File: src/rtl/stopwatch_pkg.sv
// Shared types and constants for the decade stopwatch controller.
package stopwatch_pkg;

   localparam int unsigned BCD_W = 4;
   localparam logic [BCD_W-1:0] BCD_MAX = 4'd9;

   typedef enum logic [1:0] {
      ST_IDLE  = 2'b00,
      ST_RUN   = 2'b01,
      ST_PAUSE = 2'b10,
      ST_LAP   = 2'b11
   } sw_state_t;

   // Value a BCD digit takes after one increment (9 wraps to 0).
   function automatic logic [BCD_W-1:0] bcd_inc(input logic [BCD_W-1:0] q);
      return (q == BCD_MAX) ? '0 : q + BCD_W'(1);
   endfunction

endpackage

File: src/rtl/bcd_digit.sv
// One decade counter stage; carry is high when this stage wraps on the current edge.
module bcd_digit
   import stopwatch_pkg::*;
(
   input  logic             x,
   input  logic             reset,
   input  logic             clr,
   input  logic             en,
   output logic [BCD_W-1:0] q,
   output logic             carry
);

   // Digit register: clear wins over increment.
   always_ff @(posedge x) begin
      if (reset) begin
         q <= '0;
      end else if (clr) begin
         q <= '0;
      end else if (en) begin
         q <= bcd_inc(q);
      end
   end

   assign carry = en & (q == BCD_MAX);

endmodule

File: src/rtl/decade_stopwatch_ctrl.sv
// Start/stop/lap/clear sequencer for a two-digit BCD stopwatch with lap-freeze display.
module decade_stopwatch_ctrl
   import stopwatch_pkg::*;
#(
   parameter int unsigned PRESCALE = 10
) (
   input  logic             x,
   input  logic             reset,
   input  logic             start_stop,
   input  logic             lap,
   input  logic             clear,
   output logic             run,
   output logic [1:0]       state,
   output logic             tick,
   output logic             rollover,
   output logic [BCD_W-1:0] ones,
   output logic [BCD_W-1:0] tens,
   output logic [BCD_W-1:0] disp_ones,
   output logic [BCD_W-1:0] disp_tens
);

   localparam int unsigned P_W = $clog2(PRESCALE);
   localparam logic [P_W-1:0] P_LAST = P_W'(PRESCALE - 1);

   sw_state_t        state_r;
   sw_state_t        state_nxt;
   logic             clr_c;
   logic             counting;
   logic             adv;
   logic [P_W-1:0]   p_r;
   logic [P_W-1:0]   p_nxt;
   logic             ones_carry;
   logic             tens_carry;
   logic [BCD_W-1:0] ones_nxt;
   logic [BCD_W-1:0] tens_nxt;
   logic             disp_load;

   // State register.
   always_ff @(posedge x) begin
      if (reset) begin
         state_r <= ST_IDLE;
      end else begin
         state_r <= state_nxt;
      end
   end

   // Next-state decode; clear beats start_stop, start_stop beats lap.
   always_comb begin
      state_nxt = state_r;
      clr_c     = 1'b0;
      case (state_r)
         ST_IDLE: begin
            if (clear) begin
               clr_c = 1'b1;
            end else if (start_stop) begin
               state_nxt = ST_RUN;
            end
         end
         ST_RUN: begin
            if (start_stop) begin
               state_nxt = ST_PAUSE;
            end else if (lap) begin
               state_nxt = ST_LAP;
            end
         end
         ST_LAP: begin
            if (start_stop) begin
               state_nxt = ST_PAUSE;
            end else if (lap) begin
               state_nxt = ST_RUN;
            end
         end
         ST_PAUSE: begin
            if (clear) begin
               clr_c     = 1'b1;
               state_nxt = ST_IDLE;
            end else if (start_stop) begin
               state_nxt = ST_RUN;
            end
         end
         default: begin
            state_nxt = ST_IDLE;
         end
      endcase
   end

   // Prescaler, next digit values and display load enable.
   always_comb begin
      counting  = (state_r == ST_RUN) || (state_r == ST_LAP);
      adv       = counting && (p_r == P_LAST);
      p_nxt     = p_r;
      if (clr_c || (state_r == ST_IDLE)) begin
         p_nxt = '0;
      end else if (counting) begin
         p_nxt = adv ? '0 : p_r + P_W'(1);
      end
      ones_nxt  = clr_c ? '0 : (adv ? bcd_inc(ones) : ones);
      tens_nxt  = clr_c ? '0 : (ones_carry ? bcd_inc(tens) : tens);
      disp_load = (state_nxt != ST_LAP) || (state_r != ST_LAP);
   end

   bcd_digit u_ones (
      .x     (x),
      .reset (reset),
      .clr   (clr_c),
      .en    (adv),
      .q     (ones),
      .carry (ones_carry)
   );

   bcd_digit u_tens (
      .x     (x),
      .reset (reset),
      .clr   (clr_c),
      .en    (ones_carry),
      .q     (tens),
      .carry (tens_carry)
   );

   // Prescaler count, event pulses, run flag and display registers.
   always_ff @(posedge x) begin
      if (reset) begin
         p_r       <= '0;
         tick      <= 1'b0;
         rollover  <= 1'b0;
         run       <= 1'b0;
         disp_ones <= '0;
         disp_tens <= '0;
      end else begin
         p_r      <= p_nxt;
         tick     <= adv;
         rollover <= tens_carry;
         run      <= (state_nxt == ST_RUN) || (state_nxt == ST_LAP);
         if (disp_load) begin
            disp_ones <= ones_nxt;
            disp_tens <= tens_nxt;
         end
      end
   end

   assign state = state_r;

endmodule

File: config.mk
export PLATFORM = ihp-sg13g2
export DESIGN_NAME = decade_stopwatch_ctrl
export DESIGN_NICKNAME = d
export VERILOG_FILES = /design/src/rtl/stopwatch_pkg.sv /design/src/rtl/bcd_digit.sv /design/src/rtl/decade_stopwatch_ctrl.sv
export SDC_FILE = /design/constraint.sdc
export NUM_CORES = 1
export LEC_CHECK = 0
export ABC_AREA = 1
export BUFFER_PORTS_ARGS = -buffer_cell sg13g2_buf_4
export CORE_UTILIZATION = 48
export DETAILED_ROUTE_END_ITERATION = 8
export MAX_ROUTING_LAYER = Metal4
export PLACE_DENSITY = 0.76
export SLEW_MARGIN = 5
export SYNTH_ARGS = -nofsm -noshare
export SYNTH_HDL_FRONTEND = slang
export SYNTH_SLANG_ARGS = --single-unit
File: constraint.sdc
create_clock -name x -period 1.15 [get_ports x]
set_input_delay 0.0575 -clock x [delete_from_list [all_inputs] [get_ports x]]
set_output_delay 0.0575 -clock x [all_outputs]
set_load 0.03 [all_outputs]
* Yosys cells after proc, flatten, opt, wreduce, memory -nomap -nowiden
Cells that the tools add are included.
** Storage, ports and cells
- Bits in registers :: 25
- Output and inout bits :: 21
** Operators by class
- Add/subtract/negate cells :: 3
- Equal/unequal tests :: 10
- Multiplexer cells :: 17
- Bitwise operators :: 2
- Reduce and logical (&&, ||, !) cells :: 8
** Operator list (number)
- two-way mux 4 bit :: 7
- two-way mux 2 bit :: 7
- adder 4 x 1 -> 4 bit, second input constant :: 3
- equality test 4 bit, second input constant :: 3
- case mux 2 bit (4 select lines) :: 1
- equality test 2 bit, second input constant :: 3
- equality test 2 x 1 -> 1 bit, second input constant :: 2
- logical OR 1 bit :: 4
- != test 2 bit, second input constant :: 2
- OR reduction 2 bit :: 2
- AND 1 bit :: 2
- logical NOT 2 bit :: 1
- two-way mux 1 bit :: 2
- logical AND 1 bit :: 1

* Depth between registers and ports, before layout
Gate-level depths: netlist (run 1).
- Depth in word-level cells :: 6
- Depth in mapped cells :: 9

* Cells and area by module
Synthesis (run 1) repeated with hierarchy kept, for this count alone.
** Second synthesis, totals
- Cells, all modules :: 165
- Area total of the unflattened synthesis :: 2424.0 um^2
** By module, submodules not included
- decade_stopwatch_ctrl :: instances 1, cells each 111, area each 1582.1 um^2, sequential area each 783.8 um^2
- bcd_digit :: instances 2, cells each 27, area each 420.9 um^2, sequential area each 196.0 um^2

* Least setup slack after synthesis (run 1)
No wires, ideal clock.
- Kind :: register -> register
- Start point :: reg state_r[0] (netlist: state[0])
- End point :: reg disp_tens[3]
- Setup time :: 0.124 ns
- Data arrival time :: 1.134 ns
- Required time :: 1.026 ns
- Path slack :: -0.108 ns
- Stages on the path, launching flop included :: 9
- Buffers on the path :: 0
- Clock period less this slack :: 1.258 ns
- Path through :: dfrbpq_1 -> nand2_2 -> nor2b_2 -> nand3_1 -> nor3_2 -> nand3_1 -> nand2_1 -> nand3_1 -> a21oi_1
** On the way
- Longest elaborated chain between the ends :: 6
- Elaborated cells on any way between the ends :: 22
** RTL lines
- from (decl) :: line decade_stopwatch_ctrl.sv:25 : sw_state_t state_r;
- from (signal assigned) :: line decade_stopwatch_ctrl.sv:43 : state_r <= state_nxt;
- branches (longest 6 deep; another with case mux 2 bit (4 select lines))
- to (signal assigned) :: line decade_stopwatch_ctrl.sv:136 : disp_tens <= tens_nxt;
- to (decl) :: line decade_stopwatch_ctrl.sv:19 : output logic [BCD_W-1:0] disp_tens
Several ways; the timed one is not identified.
A chain may end at the register's enable or synchronous reset.

* Final worst setup path (run 1)
- Start point :: reg state_r[0] (netlist: state[0])
- End point :: reg u_tens.q[3]
** On the way
- Longest elaborated chain between the ends :: 6
- Elaborated cells on any way between the ends :: 11
** RTL lines
- equality test 2 x 1 -> 1 bit or equality test 2 bit (tied branches) :: line decade_stopwatch_ctrl.sv:89 : counting = (state_r == ST_RUN) || (state_r == ST_LAP);
- logical OR 1 bit :: line decade_stopwatch_ctrl.sv:89
- logical AND 1 bit :: line decade_stopwatch_ctrl.sv:90 : adv = counting && (p_r == P_LAST);
- AND 1 bit :: line bcd_digit.sv:24 : assign carry = en & (q == BCD_MAX);
- two-way mux 4 bit
- two-way mux 4 bit *
- to (signal assigned) :: line bcd_digit.sv:20 : q <= bcd_inc(q);
- to (decl) :: line bcd_digit.sv:9 : output logic [BCD_W-1:0] q,
Every way passes the cells marked *; elsewhere a longest branch is shown, timed or not.

==> impl_metrics.py, run 1 <==
metrics = {
    "critical_path": {
        "worst-path-max-fanout": 6,
        "cp_data_required_time_ps": 1220,
        "worst_setup_path_end_kind": "flip-flop",
        "rrSetupSlack_ps": 9,
        "cp-start-kind": "flip-flop",
        "crit_type": "reg2reg",
        "worst_r2r_path_depth": 8,
        "r2r_start": "state[0]",
        "cp.arrival_ps": 1220,
        "r2r-end": "u_tens.q[3]",
    },
    "min_path": {
        "whs_path_depth": 4,
        "hold_end": "state[1]",
        "min_path_type": "in2reg",
        "worstHoldStart": "clear",
    },
    "synth": {
        "ys_warn_count": 1,
        "ys_ff_latch": 24,
        "synth_cells": 127,
        "netlist_area_um2": 2040,
        "synth_cell_types": 20,
        "synth_top_area_share": 0.578,
        "synth.area.top_cells": "dfrbpq_1, nor2_1, o21ai_1, a21oi_1, inv_1",
        "ys_seq_area_frac": 0.578,
        "synth_top_area_cell": "dfrbpq_1",
        "synth_area_per_cell_um2": 16.0,
    },
    "route": {
        "wl_metal2_mm": 1.98,
        "viasPerCell": 5.04,
        "drt_iter0_markers": 26,
        "avgRoutedWirePerCell_um": 18.6,
        "ant_nets": 0,
        "wirelength_mm": 3.67,
        "vias": 992,
        "metal4WireLength_um": 86,
        "drc": 0,
        "dr_wl_metal3_mm": 1.61,
        "drt_pass1_iterations": 4,
    },
    "clocking": {
        "htree_levels": 2,
        "tritoncts": "built",
        "clkSinkCount": 24,
        "clock_path_buffers": 2,
        "numCtsBuffers": 5,
        "clk_pin_slew_worst_paths_ps": 70,
        "clock-root-buffer": "buf_2",
        "clock_latency_ps": 200,
    },
    "cells_and_area": {
        "syn2layout_area_growth_pct": 36.1,
        "fin_area_um2": 2770,
        "antennaDiodeCount": 0,
        "final_common_cell": "buf_4",
        "utilization": 0.707,
        "final_nets": 201,
        "nFillCells": 197,
        "layout_common_cells": "buf_4, tiehi, dfrbpq_1",
        "drive_gt1_frac": 0.208,
    },
    "sta": {
        "slew_headroom": 0.913,
        "fin_skew_ps": 6.13,
        "min_period_ps": 1140,
        "drv_slew": 0,
        "setup_viol": 0,
        "finalCritPeriodShare": 0.993,
        "fmax_ghz": 0.876,
        "finalSetupTns_ps": 0,
        "worst_slew_pin_slew_ps": 217,
        "rsz0062_at_grt": "yes",
        "final_hold_viol_count": 0,
        "whs_ps": 76.9,
        "drv_fanout": 0,
    },
    "power": {
        "power.density_nw_per_um2": 537,
        "vdd_ir_drop_max_mv": 5.06,
        "p_leak_nw": 86.2,
    },
    "place": {
        "io_buffers": 25,
        "hpwl_mm": 2.90,
        "placed_area_um2": 2600,
        "gp_congestion": 0.595,
    },
    "global_routing": {
        "antenna_found_initial": 0,
        "grt_pass1_wl_mm": 6.01,
        "grt_usage": 0.0773,
        "grt_pass1_vias": 1032,
        "overflow": 0,
        "grt_max_degree": 9,
    },
    "outcome": {
        "status": "finished, final reports clean",
    },
    "die": {
        "initial_core_util": 0.519,
        "design.die.area_um2": 10000,
        "die_y_um": 100,
        "num_io_pins": 26,
        "coreArea_um2": 3920,
        "die_w_um": 100,
        "rows": 16,
        "tap_cells": 0,
    },
    "flow_run": {
        "drv_cap": 0,
    },
}
power breakdown:
group	total, mW	internal, mW	switching (mW)
Sequential	1.13	1.12	0.00253
Combinational	0.0699	0.0259	0.0440
Clock	0.291	0.116	0.175
Total	1.49	1.27	0.222
repair_timing:
action / in CTS / in global routing
endpoints found under the setup margin: 4 / 12
pin swaps: 4 / 7
hold endpoints to repair: 2 / 0
hold buffers: 1 / 0
setup buffers: 3 / 8
gates resized for setup: 3 / 2
how the worst max path moves through the flow:
stage               startpoint           end  slack, ps
global route            p_r[0]   u_tens.q[3]       -100
finish                state[0]   u_tens.q[3]          9
floorplan             state[0]  disp_tens[3]        -10
global placement        p_r[0]  disp_ones[3]         50
CTS                   state[0]  disp_ones[3]          7
detailed placement      p_r[0]  disp_ones[3]        -10
flip-flops by register name, indices dropped and copies added, names as in the netlist:
register   cells
disp_ones      4
disp_tens      4
p_r            4
u_ones.q       4
u_tens.q       4
state          2
rollover       1
tick           1
Yosys cell counts:
| library cell | count |
|---|---|
| a21oi_1 | 10 |
| and2_1 | 3 |
| buf_1 | 5 |
| dfrbpq_1 | 24 |
| inv_1 | 14 |
| nand2_1 | 9 |
| nand2_2 | 1 |
| nand3_1 | 7 |
| nand3b_1 | 1 |
| nand4_1 | 2 |
| nor2_1 | 20 |
| nor2b_1 | 4 |
| nor2b_2 | 1 |
| nor3_1 | 7 |
| nor3_2 | 1 |
| nor4_1 | 2 |
| o21ai_1 | 12 |
| tiehi | 1 |
| xnor2_1 | 2 |
| xor2_1 | 1 |
layout make-up:
class / instances / area [µm²] / area share
multi-input combinational: 83 / 751 / 0.271
timing repair buffer: 44 / 521 / 0.188
sequential: 24 / 1180 / 0.426
tie: 24 / 174 / 0.0629
inverter: 14 / 78.0 / 0.0282
clock buffer: 8 / 67.1 / 0.0242
metrics by stage:
step                worst slack (ps)  power, mW  cells
floorplan                      -13.3       1.19    150
CTS                             6.89       1.50    190
finish                          8.60       1.49    197
global placement                48.7       1.22    178
detailed placement             -11.0       1.22    178
global route                    -104       1.54    197
per-layer routing:
layer   up-vias  GRT usage  share of wire
Metal1      546          -              -
Metal2      428      0.144           0.54
Metal3       18     0.0855           0.44
Metal4        0          0          0.023
Metal5        -          -              0
logic make-up (layout without fill, tap and decap cells):
logic type,after synthesis,count (layout),synth area share
AO/OA/AOI/OAI,22,22,0.0980
XOR/XNOR,3,3,0.0214
buffers and inverters,19,66,0.0553
flip-flops,24,24,0.578
other,1,24,0.00357
AND/OR/NAND/NOR,58,58,0.244
critical path: stages, from the launching register on:
cell      delay, ps
dfrbpq_2        210
nand2_2          60
nor2b_2          50
nand3_1         110
nor3_2          210
nand3_1         140
nand2_1          60
nand3_1          90
nor2_1           90
(Power assumes the default switching activity.)
==> run 2, diff against run 1 <==
Settings changed: PLACE_DENSITY 0.76 to 0.73.
==> run 2 against run 1 <==
Sequential power barely moved. Global-route usage barely moved. Critical path depth grew 1. Clock power grew 2%. Die area did not move. Sequential share of layout area about the same. Via count grew 3.2%. Count of clock-buffer cells in the layout is the same. Total power is 0.36% higher. Design area about the same. Cell count decreased by 1.0%. Largest power group unchanged. Highest routed layer unchanged.
==> impl_metrics.py, run 2 (same netlist as run 1, synthesis figures left out) <==
metrics = {
    "global_routing": {
        "antenna_found_initial": 0,
        "grt_usage": 0.0778,
        "grt_pass1_wl_mm": 5.93,
        "grt_max_degree": 9,
        "overflow": 0,
        "grt_pass1_vias": 1024,
    },
    "critical_path": {
        "cp_num_buf_inv": 2,
        "critical_path.max_stage_delay_ps": 210,
        "r2r_start": "p_r[0]",
        "worst_r2r_path_depth": 9,
        "crit_type": "reg2reg",
        "worst_path_most_repeated_cell": "nand3_1",
        "slowest_stage": "dfrbpq_1",
        "rrSetupSlack_ps": 30,
        "crit_family": "simple AND/OR/NAND/NOR gates",
        "worst-path-max-fanout": 4,
        "cp_data_required_time_ps": 1250,
        "worst_setup_path_end_kind": "flip-flop",
        "cp.arrival_ps": 1220,
        "r2r-end": "disp_ones[3]",
        "cp-start-kind": "flip-flop",
        "crit_chain": "nand2_2 > nor2b_2 > nand3_1 > buf_2 > inv_2 > nand3_1 > and2_1 > o21ai_1 > a21oi_1",
    },
    "power": {
        "p_int_mw": 1.27,
        "power.density_nw_per_um2": 539,
        "p_sw_mw": 0.227,
        "sw_frac_of_total": 0.152,
        "clkPwrFrac": 0.198,
        "vdd_ir_drop_max_mv": 6.30,
        "seqPwrFrac": 0.754,
        "combPwrFrac": 0.047,
        "p_leak_nw": 84.5,
    },
    "sta": {
        "min_period_ps": 1120,
        "final_hold_viol_count": 0,
        "worst_slew_pin_slew_ps": 216,
        "finalCritPeriodShare": 0.976,
        "setup_viol": 0,
        "drv_fanout": 0,
        "fin_skew_ps": 7.71,
        "drv_slew": 0,
        "rsz0062_at_grt": "yes",
        "whs_ps": 87.6,
        "slew_headroom": 0.914,
        "finalSetupTns_ps": 0,
        "fmax_ghz": 0.890,
    },
    "clocking": {
        "clock_latency_ps": 210,
        "clock-root-buffer": "buf_2",
        "numCtsBuffers": 5,
        "clkSinkCount": 24,
        "clk_pin_slew_worst_paths_ps": 80,
        "clock_path_buffers": 2,
        "htree_levels": 2,
        "tritoncts": "built",
    },
    "route": {
        "ant_nets": 0,
        "vias": 1024,
        "wirelength_mm": 3.81,
        "drc": 0,
        "viasPerCell": 5.25,
        "avgRoutedWirePerCell_um": 19.5,
        "drt_pass1_iterations": 4,
        "drt_iter0_markers": 100,
    },
    "min_path": {
        "worstHoldStart": "clear",
        "min_path_type": "in2reg",
        "whs_path_depth": 4,
        "hold_end": "state[1]",
    },
    "cells_and_area": {
        "final_nets": 199,
        "antennaDiodeCount": 0,
        "layout_common_cells": "buf_4, tiehi, dfrbpq_1",
        "drive_gt1_frac": 0.210,
        "syn2layout_area_growth_pct": 36.0,
        "final_common_cell": "buf_4",
        "nFillCells": 199,
        "fin_cells": 195,
    },
    "place": {
        "io_buffers": 25,
        "dp_cells": 181,
        "hpwl_mm": 2.88,
        "gp_congestion": 0.594,
    },
    "outcome": {
        "status": "finished, final reports clean",
    },
    "die": {
        "num_io_pins": 26,
        "design.die.area_um2": 10000,
        "rows": 16,
        "tap_cells": 0,
        "die_y_um": 100,
        "coreArea_um2": 3920,
        "initial_core_util": 0.519,
        "die_w_um": 100,
    },
    "flow_run": {
        "drv_cap": 0,
    },
}
run 2: changes by cell type in the layout (fill, tap and decap cells not counted), sizes merged:
cell	delta
buf	-2
run 2: power groups by stage:
stage | logic, mW | clock network, mW | registers [mW]
5_1_grt | 0.0793 | 0.335 | 1.12
2_1_floorplan | 0.0338 | 0 | 1.16
4_1_cts | 0.0688 | 0.304 | 1.13
3_5_place_dp | 0.0661 | 0 | 1.15
6_report | 0.0707 | 0.296 | 1.13
3_3_place_gp | 0.0656 | 0 | 1.15
run 2: per-layer routing:
metal	track usage	wire length, µm	up-vias
Metal5	-	0	-
Metal4	0	112	0
Metal3	0.0874	1690	25
Metal2	0.143	2010	457
Metal1	-	-	542
run 2: worst reg2reg max path: cells and delay by family, from the launching register on:
family,cells,stage delay [ps]
flops,1,210
compound gates,2,230
buf+inv,2,160
simple gates,5,410
run 2: how the worst max path moves through the flow:
stage | startpoint | end | slack [ps] | depth (start not counted)
final | p_r[0] | disp_ones[3] | 30 | 9
after global routing | p_r[0] | disp_ones[3] | -80 | 9
after CTS | p_r[0] | disp_ones[3] | 30 | 9
after detailed placement | p_r[0] | disp_ones[3] | 50 | 9
after global placement | p_r[0] | disp_ones[3] | 110 | 9
after floorplan | state[0] | disp_tens[3] | -10 | 8
run 2: timing repair:
item / in CTS / in global routing
gates resized for setup: 0 / 5
setup buffers: 0 / 5
hold buffers: 1 / 0
setup endpoints to repair: 0 / 9
hold endpoints to repair: 2 / 0
run 2: area by class of cell:
cell class / instances / area, µm² / area share
multi-input combinational: 83 / 757 / 0.273
sequential: 24 / 1180 / 0.426
inverter: 14 / 78.0 / 0.0282
clock buffer: 8 / 67.1 / 0.0242
tie: 24 / 174 / 0.0629
timing repair buffer: 42 / 513 / 0.185
run 2: metrics by stage:
| stage | cell area [µm²] | total power, mW | worst slack [ps] | util |
|---|---|---|---|---|
| floorplan | 2200 | 1.19 | -13.3 | - |
| global placement | 2610 | 1.22 | 107 | 0.667 |
| global route | 2770 | 1.54 | -79.7 | 0.706 |
| CTS | 2700 | 1.50 | 33.0 | 0.688 |
| finish | 2770 | 1.49 | 27.0 | 0.706 |
| detailed placement | 2610 | 1.22 | 47.6 | 0.667 |
